`config.mk`:
```
export PLATFORM = asap7
export DESIGN_NAME = dmem_arbiter
export DESIGN_NICKNAME = d
export VERILOG_FILES = /design/src/rtl/dmem_arbiter.sv
export SDC_FILE = /design/constraint.sdc
export NUM_CORES = 1
export LEC_CHECK = 0
export ABC_AREA = 1
export BUFFER_PORTS_ARGS = -buffer_cell BUFx3_ASAP7_75t_R
export CAP_MARGIN = 20
export CORE_UTILIZATION = 49
export CORNER = BC
export CTS_CLUSTER_DIAMETER = 40
export DETAILED_ROUTE_END_ITERATION = 10
export PLACE_DENSITY = 0.95
export SLEW_MARGIN = 20
export SYNTH_ARGS = -nofsm -noshare
export SYNTH_HDL_FRONTEND = slang
export SYNTH_SLANG_ARGS = --single-unit
```
`constraint.sdc`:
```
# times in ps, capacitances in fF
create_clock -name clk -period 490 [get_ports clk]
set_input_delay 147 -clock clk [delete_from_list [all_inputs] [get_ports clk]]
set_output_delay 147 -clock clk [all_outputs]
set_load 2 [all_outputs]
```
`src/rtl/dmem_arbiter.sv`:
```
// Two-requester data-memory arbiter: round-robin per beat, short locked bursts,
// combinational grant/mux, registered per-requester read return.

module dmem_arb_rport #(
    parameter int WIDTH = 32
) (
    input  logic             clk,
    input  logic             rst,
    input  logic             fire,
    input  logic [WIDTH-1:0] mem_rd,
    output logic             rvalid,
    output logic [WIDTH-1:0] rd
);
    always_ff @(posedge clk) begin
        if (rst) begin
            rvalid <= 1'b0;
            rd     <= '0;
        end else begin
            rvalid <= fire;
            if (fire) rd <= mem_rd;
        end
    end
endmodule

module dmem_arbiter #(
    parameter int WIDTH     = 32,
    parameter int ADR_W     = 32,
    parameter int MAX_BURST = 4
) (
    input  logic             clk,
    input  logic             rst,
    input  logic             r0_req,
    input  logic             r0_we,
    input  logic             r0_lock,
    input  logic [ADR_W-1:0] r0_adr,
    input  logic [WIDTH-1:0] r0_wd,
    output logic             r0_gnt,
    output logic             r0_rvalid,
    output logic [WIDTH-1:0] r0_rd,
    input  logic             r1_req,
    input  logic             r1_we,
    input  logic             r1_lock,
    input  logic [ADR_W-1:0] r1_adr,
    input  logic [WIDTH-1:0] r1_wd,
    output logic             r1_gnt,
    output logic             r1_rvalid,
    output logic [WIDTH-1:0] r1_rd,
    output logic             mem_we,
    output logic [ADR_W-1:0] mem_adr,
    output logic [WIDTH-1:0] mem_wd,
    input  logic [WIDTH-1:0] mem_rd,
    output logic             locked,
    output logic             owner
);
    localparam int NREQ = 2;
    localparam int CW   = $clog2(MAX_BURST) + 1;
    localparam logic [CW:0] MAX_B = (CW+1)'(MAX_BURST);

    typedef enum logic [1:0] {IDLE, OWN0, OWN1} state_t;

    state_t                       state, state_d;
    logic [CW-1:0]                beat_cnt, cnt_d, eff_cnt;
    logic [CW:0]                  cnt_inc;
    logic                         last_grant;
    logic                         sel, sel_vld, hold;

    logic [NREQ-1:0]              req, we, lock, gnt, rvalid;
    logic [NREQ-1:0][ADR_W-1:0]   adr;
    logic [NREQ-1:0][WIDTH-1:0]   wd, rd;

    assign req  = {r1_req,  r0_req};
    assign we   = {r1_we,   r0_we};
    assign lock = {r1_lock, r0_lock};
    assign adr  = {r1_adr,  r0_adr};
    assign wd   = {r1_wd,   r0_wd};

    // An owner that drops req releases at once; the IDLE rules then apply this cycle.
    always_comb begin
        hold    = 1'b0;
        sel     = 1'b0;
        sel_vld = 1'b0;
        if (state == OWN0 && req[0]) begin
            hold = 1'b1; sel = 1'b0; sel_vld = 1'b1;
        end else if (state == OWN1 && req[1]) begin
            hold = 1'b1; sel = 1'b1; sel_vld = 1'b1;
        end else if (req[0] && req[1]) begin
            sel = ~last_grant; sel_vld = 1'b1;
        end else if (req[0]) begin
            sel = 1'b0; sel_vld = 1'b1;
        end else if (req[1]) begin
            sel = 1'b1; sel_vld = 1'b1;
        end
    end

    assign gnt    = {sel_vld & sel, sel_vld & ~sel};
    assign r0_gnt = gnt[0];
    assign r1_gnt = gnt[1];

    assign mem_we  = sel_vld & we[sel];
    assign mem_adr = sel_vld ? adr[sel] : '0;
    assign mem_wd  = sel_vld ? wd[sel]  : '0;

    // A fresh burst (including one picked up on fall-through) counts from zero.
    always_comb begin
        eff_cnt = hold ? beat_cnt : '0;
        cnt_inc = {1'b0, eff_cnt} + (CW+1)'(1);
        state_d = IDLE;
        cnt_d   = '0;
        if (sel_vld && lock[sel] && (cnt_inc < MAX_B)) begin
            state_d = sel ? OWN1 : OWN0;
            cnt_d   = cnt_inc[CW-1:0];
        end
    end

    always_ff @(posedge clk) begin
        if (rst) begin
            state      <= IDLE;
            beat_cnt   <= '0;
            last_grant <= 1'b1;
            owner      <= 1'b0;
        end else begin
            state    <= state_d;
            beat_cnt <= cnt_d;
            if (sel_vld) begin
                last_grant <= sel;
                owner      <= sel;
            end
        end
    end

    assign locked = (state != IDLE);

    for (genvar i = 0; i < NREQ; i++) begin : g_rport
        dmem_arb_rport #(.WIDTH(WIDTH)) u_rport (
            .clk    (clk),
            .rst    (rst),
            .fire   (gnt[i] & ~we[i]),
            .mem_rd (mem_rd),
            .rvalid (rvalid[i]),
            .rd     (rd[i])
        );
    end

    assign r0_rvalid = rvalid[0];
    assign r1_rvalid = rvalid[1];
    assign r0_rd     = rd[0];
    assign r1_rd     = rd[1];
endmodule

```
# ---- Word level (Yosys, flattened, before mapping)
# Index checks and enable logic that the tools add are counted.
# Widths: inputs -> output; s select.
dict set report totals {
  register_bits 73
  inputBits 168
  output_inout_bits 135
  wordCells 53
}
dict set report classes {
  add_sub_neg 1
  n_lt_le_gt_ge 2
  n_eq_ne 2
  n_mux 23
  bitwise 10
  n_reduce_logical 7
}
# operator n
set op_table {}
lappend op_table {{$mux 32} 6}
lappend op_table {{$mux 1} 15}
lappend op_table {{$and 1x1->1} 5}
lappend op_table {{$logic_and 1x1->1} 5}
lappend op_table {{$not 1->1} 5}
lappend op_table {{$add 3x1->4 const B} 1}
lappend op_table {{$lt 4x3->1 const B} 1}
lappend op_table {{$mux 3} 1}
lappend op_table {{$eq 2x1->1 const B} 1}
lappend op_table {{$eq 2x2->1 const B} 1}
lappend op_table {{$lt 1x2->1 const B} 1}
lappend op_table {{$mux 2} 1}
lappend op_table {{$reduce_bool 2->1} 1}
lappend op_table {{$reduce_or 2->1} 1}

# ---- Logic depth before layout (Yosys ltp)
# Gate-level depths: netlist of the first run.
dict set report depth {
  word_depth 11
  depth_mapped 9
  mapped_depth_nobuf 7
}

# ---- By module
# From an unflattened synthesis of the first run, not the netlist that was laid out.
dict set report unflattened {
  hier_cells 487
  area_unflattened_um2 70.815
}
# module instances cells_each area_per_inst_um2 seq_area_each_um2
set modules_own_cells {}
lappend modules_own_cells {dmem_arb_rport 2 175 26.186 9.623}
lappend modules_own_cells {dmem_arbiter 1 137 18.444 2.041}

# ---- Least setup slack after synthesis of the first run
# Ideal clock, no wire load.
dict set report synth_timing {
  kind {input port to output port}
  from {input port r0_req}
  to {output port mem_adr[18]}
  arrival_time_ps 290.9
  slack_ps 52.1
  cell_stages 7
  cell_sequence {BUFx3 NAND3x2 OAI21x1 INVx1 BUFx3 BUFx2 AO22x1}
}
dict set report synth_via {
  elab_chain_len 7
}
# item line
set synth_rtl {}
lappend synth_rtl {{start: declaration} 32} ;# input logic r0_req,
lappend synth_rtl {{$mux 1 / $logic_and 1x1->1 (equally long branches)} {88, 86}}
lappend synth_rtl {{$mux 1} 86} ;# end else if (req[0] && req[1]) begin
lappend synth_rtl {{$mux 1} 84} ;# end else if (state == OWN1 && req[1]) begin
lappend synth_rtl {{$mux 1} 82} ;# if (state == OWN0 && req[0]) begin
lappend synth_rtl {{$mux 32 (implied by the code) (2 in a row)} 100} ;# assign mem_adr = sel_vld ? adr[sel] : '0;
lappend synth_rtl {{$mux 32 *} 100}
lappend synth_rtl {{end: declaration} 49} ;# output logic [ADR_W-1:0] mem_adr,
# Mark *: on every way between the ends. The rest lies on a longest branch, timed or not. The select of a mux whose other input is x is not followed.

# ---- Final worst setup path of the first run
dict set report layout_timing {
  from {input port r0_req}
  to {output port mem_wd[16]}
}
dict set report layout_via {
  elab_chain_len 7
}
# item line
set layout_rtl {}
lappend layout_rtl {{$mux 1 / $logic_and 1x1->1 (equally long branches)} {88, 86}}
lappend layout_rtl {{$mux 1} 86}
lappend layout_rtl {{$mux 1} 84}
lappend layout_rtl {{$mux 1} 82}
lappend layout_rtl {{$mux 32 (implied by the code) (2 in a row)} 101} ;# assign mem_wd = sel_vld ? wd[sel] : '0;
lappend layout_rtl {{$mux 32 *} 101}
lappend layout_rtl {{end: declaration} 50} ;# output logic [WIDTH-1:0] mem_wd,
# Marked as above.

==> results of run 1 <==
==> state kept, by name, indices dropped and copies added (netlist names) <==
signal and count:
g_rport.u_rport.rd 64, beat_cnt 3, g_rport.u_rport.rvalid 2, state 2, last_grant 1, owner 1
==> synth_stat cells, types with 2 or more instances <==
master	instances
AO22x1	64
AOI211x1	2
AOI21x1	70
BUFx2	24
BUFx3	8
BUFx4	2
BUFx4f	2
BUFx6f	6
DFFHQNx1	73
INVx1	80
NAND2x1	72
NAND3x1	33
NOR2x1	5
NOR3x1	4
OAI21x1	35
==> per-stage QoR <==
| step | setup slack, ps | instance area, um^2 | utilization |
|---|---|---|---|
| floorplan | 52.1 | 63.7 | - |
| global placement | 48.6 | 89.3 | 0.711 |
| detailed placement | 43.1 | 89.3 | 0.711 |
| CTS | 42.5 | 90.9 | 0.724 |
| global route | 32.4 | 91.2 | 0.726 |
| finish | 36.6 | 91.2 | 0.726 |
==> power by group through the flow <==
stage / logic [uW] / clock network [uW] / registers (uW)
finish: 223 / 148 / 244
global route: 232 / 155 / 245
floorplan: 125 / 0 / 251
detailed placement: 223 / 0 / 252
global placement: 220 / 0 / 252
CTS: 224 / 149 / 245
==> per-layer routing <==
metal  part of all wire  vias to the layer above  track usage
M7                    0                        -            0
M1                    -                     2185            -
M2                 0.29                     2886        0.227
M6                    0                        0            0
M5                 0.10                        2       0.0757
M4                 0.16                      188       0.0932
M3                 0.45                      519        0.247
==> final cells by class <==
cell class	count	area (um^2)	share of cell area
flip-flops and latches	73	21.3	0.233
multi-input cells	291	34.6	0.379
well taps	82	2.39	0.0262
repair buffers	313	27.7	0.303
clock buffers	13	1.41	0.0155
clock inverters	2	0.146	0.00160
tie cells	1	0.0437	0.000480
inverters	82	3.65	0.0400
==> worst min-delay path by stage <==
stage               start  endpoint  slack, ps  depth (start not counted)
floorplan           owner     owner         39                          1
global placement    owner     owner         41                          1
detailed placement  owner     owner         41                          1
CTS                 owner     owner         42                          1
global route        owner     owner         44                          1
finish              owner     owner         41                          1
==> cell usage in the layout (no fill, tap or decap) <==
master,synthesis,routed
OAI21x1,35,35
NAND2x1,72,72
AND3x1,1,1
NOR2x2,1,1
NOR3x1,4,4
INVx1,80,80
INVx2,1,1
AND2x2,1,1
BUFx4f,2,1
NAND3x2,1,1
BUFx6f,6,1
BUFx4,2,9
AO22x1,64,64
BUFx16f,0,1
AOI21x1,70,70
BUFx3,8,311
DFFHQNx1,73,73
NAND3x1,33,33
BUFx2,24,2
NOR2x1,5,5
INVx3,0,2
INVx4,1,1
TIELOx1,1,1
AO221x1,1,1
XOR2x2,1,1
AOI211x1,2,2
BUFx12,0,1
==> logic make-up after synthesis <==
group / synth area share
other: 0.000687
xor gates and xnor gates: 0.00252
DFF: 0.334
buffers and inverters: 0.122
AOI/OAI and AO/OA: 0.332
and+or+nand+nor: 0.209
==> critical path, stage by stage <==
cell and delay (ps):
BUFx3 16, NAND3x2 23, OAI21x1 15, INVx1 9, BUFx3 38, AO22x1 27
BUFx3 15
==> impl_metrics.env, run 1 <==
export IMPL_hold_class="register to register"
export IMPL_switchingPower_uw=196
export IMPL_avgSynthCellArea_um2=0.130
export IMPL_status="finished, final reports clean"
export IMPL_cts_sinks=73
export IMPL_synth_top_cells_by_area="DFFHQNx1, AO22x1, AOI21x1, NAND2x1, NAND3x1"
export IMPL_place_congestion=0.713
export IMPL_syn_to_final_growth_pct=43.1
export IMPL_arrival_ps=306
export IMPL_final_antenna_net_count=0
export IMPL_cts_tree="done"
export IMPL_p_seq_frac=0.397
export IMPL_finalClockSkew_ps=3.08
export IMPL_synthArstFlopShare=0
export IMPL_first_pass_iters=4
export IMPL_r2r_start="state[0]"
export IMPL_diodes=0
export IMPL_hold_buffers=0
export IMPL_clk_latency_ps=46
export IMPL_rows=41
export IMPL_whs_ps=41.1
export IMPL_die_w_um=13.4
export IMPL_rsz0062_at_grt="no"
export IMPL_cp_end_kind="output pin"
export IMPL_grt_pass1_wl_um=2910
export IMPL_cts_buffers=9
export IMPL_reg2reg_setup_slack_ps=190
export IMPL_track_usage=0.130
export IMPL_p_int_uw=420
export IMPL_reg2reg_depth=9
export IMPL_cp_endpoint="mem_wd[16]"
export IMPL_netlist_area_um2=63.7
export IMPL_vias=5780
export IMPL_p_clk_frac=0.240
export IMPL_wire_per_inst_um=2.28
export IMPL_synth_distinct_cells=26
export IMPL_dpl_hpwl_um=1610
export IMPL_leakagePower_uw=0.0553
export IMPL_crit_fanout=66
export IMPL_start_util=0.507
export IMPL_layout_cells_non_filler=857
export IMPL_yosysWarningCount=1
export IMPL_layout_worst_path_cycle_share=0.925
export IMPL_ys_flop_type="DFFHQNx1"
export IMPL_wl_m3_um=876
export IMPL_tns_ps=0
export IMPL_ys_seq_area_frac=0.334
export IMPL_die_h_um=13.4
export IMPL_slew_headroom=0.600
export IMPL_vias_per_cell=6.74
export IMPL_path_clk_slew_ps=16
export IMPL_synthCells=491
export IMPL_core_um2=126
export IMPL_total_power_uw=615
export IMPL_clockRootBuffer="BUFx4"
export IMPL_wl_m2_um=563
export IMPL_critPathKind="input port to output pin"
export IMPL_r2r_end="g_rport[1].u_rport.rd[4]"
export IMPL_overflow=0
export IMPL_syn_nets=659
export IMPL_setup_viol=0
export IMPL_slew_viol_final=0
export IMPL_die_area_um2=180
export IMPL_fillers=601
export IMPL_m4WireLength_um=315
export IMPL_netlist_top_cell_by_area="DFFHQNx1"
export IMPL_nNetsFinal=939
export IMPL_drtIter0Drc=111
export IMPL_io_pins=303
export IMPL_htreeDepth=3
export IMPL_vdd_ir_drop_worst_mv=2.25
export IMPL_synth_seq_cells=73
export IMPL_first_global_vias=5778
export IMPL_start_kind="input port"
export IMPL_worst_slew_pin_slew_ps=128
export IMPL_grt_max_degree=67
export IMPL_p_per_area_mw_per_mm2=6750
export IMPL_switching_share=0.318
export IMPL_drive_gt1_frac=0.431
export IMPL_synth_top_cell_area_share=0.334
export IMPL_p_comb_frac=0.363
export IMPL_finalHoldViolCount=0
export IMPL_clockBufferDepth=2
export IMPL_required_ps=343
export IMPL_cts_setup_buffers=0
export IMPL_fmax_mhz=2210
export IMPL_dp_cells=841
export IMPL_critPathLaunch="r0_req"
export IMPL_port_buffers=302
export IMPL_drc=0
export IMPL_min_period_ps=453
export IMPL_cts_resized=0
export IMPL_drv_cap=0
export IMPL_wl_um=1950
No activity file was read; power rests on OpenSTA's default activity.
==> run 2: changes to the inputs <==
--- a/config.mk
+++ b/config.mk
@@ -5,10 +5,9 @@
 export SDC_FILE = /design/constraint.sdc
 export NUM_CORES = 1
 export LEC_CHECK = 0
-export ABC_AREA = 1
 export BUFFER_PORTS_ARGS = -buffer_cell BUFx3_ASAP7_75t_R
 export CAP_MARGIN = 20
-export CORE_UTILIZATION = 49
+export CORE_UTILIZATION = 48
 export CORNER = BC
 export CTS_CLUSTER_DIAMETER = 40
 export DETAILED_ROUTE_END_ITERATION = 10
==> run 2 against run 1 <==
Net effect: sequential power grew 5%; count of clock-buffer cells in the layout unchanged; via count is 0.50% lower; combinational power down 8%; non-clock buffer count stayed put; first-iteration DRC count is 2.7% higher; synthesized cell count is 7.9% lower; power increased by 3.9%; hold slack lost 0.54 ps; clock power is 20% higher; sequential cell count did not move.
==> impl_metrics.env, run 2 <==
export IMPL_status="finished, final reports clean"
export IMPL_setup_viol=0
export IMPL_total_power_uw=639
export IMPL_arrival_ps=314
export IMPL_synth_top_cells_by_area="DFFHQNx1, AO22x1, AOI221x1, AOI211x1, INVx1"
export IMPL_tns_ps=0
export IMPL_min_period_ps=461
export IMPL_htreeDepth=3
export IMPL_p_int_uw=450
export IMPL_wl_um=2070
export IMPL_place_congestion=0.763
export IMPL_drv_cap=0
export IMPL_cts_resized=0
export IMPL_final_common_cell="BUFx3"
export IMPL_clockBufferDepth=2
export IMPL_layout_worst_path_cycle_share=0.941
export IMPL_synth_commonest_cells="INVx1, DFFHQNx1, AO22x1"
export IMPL_slew_headroom=0.626
export IMPL_vias_per_cell=7.03
export IMPL_synth_seq_cells=73
export IMPL_finalHoldViolCount=0
export IMPL_port_buffers=302
export IMPL_syn_nets=620
export IMPL_cp_common_cell="BUFx3"
export IMPL_finalClockSkew_ps=2.92
export IMPL_switchingPower_uw=189
export IMPL_crit_fanout=33
export IMPL_regMostFlops="g_rport.u_rport.rd"
export IMPL_first_global_vias=5842
export IMPL_netlist_top_cell_by_area="DFFHQNx1"
export IMPL_p_comb_frac=0.322
export IMPL_crit_slowest_cell="OR3x2"
export IMPL_synth_top_cell_area_share=0.351
export IMPL_wire_per_inst_um=2.53
export IMPL_cp_cell_sequence="BUFx3 -> INVx2 -> OR3x2 -> AND3x2 -> BUFx6f -> BUFx3 -> BUFx3"
export IMPL_grt_max_degree=49
export IMPL_slew_viol_final=0
export IMPL_rsz0062_at_grt="no"
export IMPL_layout_common_cells="BUFx3, INVx1, DFFHQNx1"
export IMPL_first_pass_iters=5
export IMPL_leakagePower_uw=0.0487
export IMPL_path_clk_slew_ps=17
export IMPL_avgSynthCellArea_um2=0.134
export IMPL_io_pins=303
export IMPL_yosysWarningCount=1
export IMPL_cts_buffers=9
export IMPL_p_clk_frac=0.279
export IMPL_overflow=0
export IMPL_wl_m2_um=580
export IMPL_start_kind="input port"
export IMPL_slowest_delay_ps=32
export IMPL_nNetsFinal=899
export IMPL_vias=5751
export IMPL_final_antenna_net_count=0
export IMPL_clk_latency_ps=47
export IMPL_cts_tree="done"
export IMPL_p_seq_frac=0.399
export IMPL_netlist_area_um2=60.7
export IMPL_cp_end_kind="output pin"
export IMPL_cts_sinks=73
export IMPL_switching_share=0.296
export IMPL_die_area_um2=175
export IMPL_start_util=0.491
export IMPL_clockRootBuffer="BUFx4"
export IMPL_fmax_mhz=2170
export IMPL_drtIter0Drc=114
export IMPL_required_ps=343
export IMPL_grt_pass1_wl_um=3120
export IMPL_track_usage=0.142
export IMPL_rows=41
export IMPL_hold_class="register to register"
export IMPL_largest_reg_flops=64
export IMPL_die_h_um=13.2
export IMPL_critPathKind="input port to output pin"
export IMPL_die_w_um=13.2
export IMPL_yosysMostFrequentCell="INVx1"
export IMPL_top_regs="g_rport.u_rport.rd (64), beat_cnt (3)"
export IMPL_drive_gt1_frac=0.520
export IMPL_ys_seq_area_frac=0.351
export IMPL_synthCells=452
export IMPL_worst_slew_pin_slew_ps=120
export IMPL_wl_m3_um=915
export IMPL_synth_distinct_cells=30
export IMPL_dpl_hpwl_um=1690
export IMPL_vdd_ir_drop_worst_mv=4.22
export IMPL_m4WireLength_um=323
export IMPL_p_per_area_mw_per_mm2=7200
export IMPL_synthArstFlopShare=0
export IMPL_diodes=0
export IMPL_cts_setup_buffers=0
export IMPL_syn_to_final_growth_pct=46.1
export IMPL_core_um2=124
export IMPL_ys_flop_type="DFFHQNx1"
export IMPL_drc=0
export IMPL_hold_buffers=0
==> run 2: changes by cell type after synthesis, sizes merged, moves of 23 or more <==
cell	before	now
OA211	0	36
AOI21	70	1
INV	82	105
NAND3	34	0
NAND2	72	2
AOI211	2	32
AOI221	0	32
OAI21	35	2
NOR2	6	35
==> run 2: worst max-delay path, delay by kind of cell <==
family,cells,cell delay (ps)
simple gates,2,63
buf+inv,5,92
==> run 2: layer usage <==
layer | GRT usage | part of all wire | vias to the layer above
M2 | 0.244 | 0.28 | 2860
M6 | 0 | 0 | 0
M4 | 0.0906 | 0.16 | 188
M3 | 0.264 | 0.44 | 553
M7 | 0 | 0 | -
M1 | - | - | 2150
M5 | 0.109 | 0.12 | 0
==> run 2: kinds of logic after synthesis <==
kind of cell | after synthesis | synth area share
AO/OA/AOI/OAI | 174 | 0.427
buffers and inverters | 150 | 0.141
flip-flops | 73 | 0.351
AND/OR/NAND/NOR | 52 | 0.0761
XOR/XNOR | 1 | 0.00264
adder cells (fa/ha/maj) | 1 | 0.00216
other | 1 | 0.000720
==> run 2: power groups by stage <==
stage               Clock (uW)  Sequential, uW  Combinational (uW)
floorplan                    0             262                 105
global placement             0             263                 203
detailed placement           0             263                 205
CTS                        179             255                 206
global route               186             256                 213
finish                     178             255                 206
==> run 2: worst paths after layout <==
| path | from | depth (start not counted) | end | slack, ps |
|---|---|---|---|---|
| worst max-delay path | r1_req | 7 | r0_gnt | 29 |
| worst min-delay path | g_rport[1].u_rport.rd[0] | 1 | g_rport[1].u_rport.rd[0] | 41 |
| worst max register to register | state[1] | 5 | g_rport[0].u_rport.rd[30] | 255 |
| worst min register to register | g_rport[1].u_rport.rd[0] | 1 | g_rport[1].u_rport.rd[0] | 41 |
==> run 2: stage by stage <==
stage / worst slack, ps / hold slack (ps) / instance area (um^2) / std cells / utilization
floorplan: 89.4 / 39.0 / 60.7 / 452 / -
global placement: 38.0 / 40.2 / 86.7 / 802 / 0.701
detailed placement: 35.4 / 40.0 / 86.7 / 802 / 0.701
CTS: 35.0 / 40.9 / 88.7 / 818 / 0.717
global route: 25.1 / 41.7 / 88.7 / 818 / 0.717
finish: 29.1 / 40.5 / 88.7 / 818 / 0.717
==> run 2: area by class of cell <==
cell class | instances | area (um^2)
Clock buffer | 13 | 1.78
Clock inverter | 3 | 0.219
Fill cell | 550 | 35.0
Inverter | 105 | 4.62
Multi-Input combinational cell | 228 | 30.8
Sequential cell | 73 | 21.3
Tap cell | 82 | 2.39
Tie cell | 1 | 0.0437
Timing Repair Buffer | 313 | 27.6
==> run 3: changes to the inputs <==
--- a/config.mk
+++ b/config.mk
@@ -15,4 +15,6 @@
 export SLEW_MARGIN = 20
 export SYNTH_ARGS = -nofsm -noshare
 export SYNTH_HDL_FRONTEND = slang
+export SYNTH_HIERARCHICAL = 1
+export SYNTH_MINIMUM_KEEP_SIZE = 0
 export SYNTH_SLANG_ARGS = --single-unit
==> run 3 against run 2 <==
Net effect: global-route usage shrank 2.0 points; cell count grew 2.1%; area after synthesis shrank 4.0%; critical path type unchanged; combinational power shrank 8%; largest power group unchanged.
==> impl_metrics.env, run 3 <==
export IMPL_status="finished, final reports clean"
export IMPL_p_per_area_mw_per_mm2=6870
export IMPL_final_core_util=0.717
export IMPL_total_power_uw=583
export IMPL_slew_headroom=0.407
export IMPL_layout_worst_path_cycle_share=0.896
export IMPL_synth_adder_area_share=0.00225
export IMPL_htreeDepth=3
export IMPL_synth_comb_area_leader="compound AO/OA/AOI/OAI gates"
export IMPL_synth_compound_area_frac=0.282
export IMPL_largest_reg_flops=64
export IMPL_drive_gt1_frac=0.660
export IMPL_yosysMostFrequentCell="INVx1"
export IMPL_cts_tree="done"
export IMPL_drtIter0Drc=87
export IMPL_finalHoldViolCount=0
export IMPL_tns_ps=0
export IMPL_cts_buffers=9
export IMPL_finalClockSkew_ps=2.64
export IMPL_clockBufferDepth=2
export IMPL_vias=5241
export IMPL_place_congestion=0.652
export IMPL_vias_per_cell=6.28
export IMPL_worst_slew_pin_slew_ps=190
export IMPL_track_usage=0.122
export IMPL_synth_top_cells_by_area="DFFHQNx1, OA21x2, AND2x2, NOR2x1, AO22x1"
export IMPL_slew_viol_final=0
export IMPL_wire_per_inst_um=2.10
export IMPL_die_h_um=13.0
export IMPL_cts_resized=0
export IMPL_port_buffers=302
export IMPL_synth_seq_cells=73
export IMPL_required_ps=343
export IMPL_start_util=0.492
export IMPL_fmax_mhz=2280
export IMPL_syn_nets=637
export IMPL_grt_pass1_wl_um=2580
export IMPL_diodes=0
export IMPL_setup_viol=0
export IMPL_clockRootBuffer="BUFx4"
export IMPL_overflow=0
export IMPL_synth_top_cell_area_share=0.365
export IMPL_netlist_area_um2=58.3
export IMPL_synth_distinct_cells=23
export IMPL_synthXorXnorAreaFrac=0.00275
export IMPL_dpl_hpwl_um=1490
export IMPL_path_clk_slew_ps=17
export IMPL_first_global_vias=5258
export IMPL_hold_class="register to register"
export IMPL_core_um2=118
export IMPL_final_common_cell="BUFx3"
export IMPL_top_regs="g_rport.u_rport/rd (64), beat_cnt (3)"
export IMPL_cts_sinks=73
export IMPL_die_area_um2=169
export IMPL_avgSynthCellArea_um2=0.124
export IMPL_yosysWarningCount=34
export IMPL_drv_cap=0
export IMPL_drc=0
export IMPL_synthArstFlopShare=0
export IMPL_hold_buffers=0
export IMPL_io_pins=303
export IMPL_wl_um=1750
export IMPL_cts_setup_buffers=0
export IMPL_nNetsFinal=919
export IMPL_synth_commonest_cells="INVx1, DFFHQNx1, OA21x2"
export IMPL_cp_end_kind="output pin"
export IMPL_netlist_top_cell_by_area="DFFHQNx1"
export IMPL_synthCells=469
export IMPL_rsz0062_at_grt="no"
export IMPL_clk_latency_ps=46
export IMPL_start_kind="input port"
export IMPL_timing_final_ws_setup_ps=51.1
export IMPL_crit_fanout=68
export IMPL_regMostFlops="g_rport.u_rport/rd"
export IMPL_final_antenna_net_count=0
export IMPL_fillers=566
export IMPL_grt_max_degree=69
export IMPL_arrival_ps=292
export IMPL_min_period_ps=439
export IMPL_rows=40
export IMPL_vdd_ir_drop_worst_mv=4.43
export IMPL_layout_common_cells="BUFx3, INVx1, DFFHQNx1"
export IMPL_leakagePower_uw=0.0555
export IMPL_ys_seq_area_frac=0.365
export IMPL_first_pass_iters=4
export IMPL_critPathKind="input port to output pin"
export IMPL_die_w_um=13.0
export IMPL_synthSimpleGateAreaFrac=0.217
export IMPL_pre_cts_ws_ps=57.1
export IMPL_syn_to_final_growth_pct=45.7
export IMPL_ys_flop_type="DFFHQNx1"
run 3: cell types whose count changed after synthesis, moves of 8 or more:
cell,previous run,this run
OA21x2,2,70
OA211x2,36,1
AOI221x1,32,0
INVx1,103,75
AO22x2,4,30
AO22x1,60,35
NOR2x1,35,67
BUFx6f,5,13
AND2x2,1,68
AOI211x1,32,0
BUFx2,32,16
run 3: final timing paths:
kind	from	endpoint	slack [ps]	cells after the start
hold reg to reg	last_grant	last_grant	49	2
setup / recovery	r1_req	mem_adr[31]	51	6
hold / removal	last_grant	last_grant	49	2
setup reg to reg	state[1]	g_rport[0].u_rport/rd[3]	231	6
run 3: cells by family after synthesis:
| group | Yosys count |
|---|---|
| AND/OR/NAND/NOR | 144 |
| AO/OA/AOI/OAI | 138 |
| buffers and inverters | 111 |
| flip-flops | 73 |
| XOR/XNOR | 1 |
| adder cells (fa/ha/maj) | 1 |
| other | 1 |
run 3: layout make-up:
cell class | count | area [um^2] | area share
multi-input combinational | 284 | 29.4 | 0.346
sequential | 73 | 21.3 | 0.251
tie | 1 | 0.0437 | 0.000515
clock buffer | 11 | 1.22 | 0.0144
tap | 80 | 2.33 | 0.0275
clock inverter | 4 | 0.335 | 0.00395
timing repair buffer | 305 | 26.9 | 0.316
inverter | 77 | 3.43 | 0.0404
run 3: worst max-delay path: stages:
cell and delay [ps]:
BUFx3 11, INVx1 7, AO21x2 28, INVx4 32
AO22x1 32, BUFx3 14
run 3: per-layer routing:
metal  vias to the layer above  part of all wire  global-route usage  routed length, um
M4                         184              0.20               0.122                348
M6                           0                 0                   0                  0
M7                           -                 0                   0                  0
M1                        2072                 -                   -                  -
M5                           0             0.090              0.0509                157
M3                         497              0.43               0.226                754
M2                        2488              0.28               0.208                491
run 3: report_power, final:
group          leakage, uW  switching (uW)  internal [uW]
clock              0.00120            80.4           65.2
combinational       0.0424            77.2            113
sequential          0.0119            8.35            239
total               0.0555             166            417
run 3: per-stage QoR:
stage	cells	area, um^2	hold slack (ps)
after floorplan	469	58.3	46.5
after global placement	820	83.4	48.2
after detailed placement	820	83.4	48.3
after CTS	835	84.9	49.2
after global routing	835	84.9	50.1
final	835	84.9	48.9
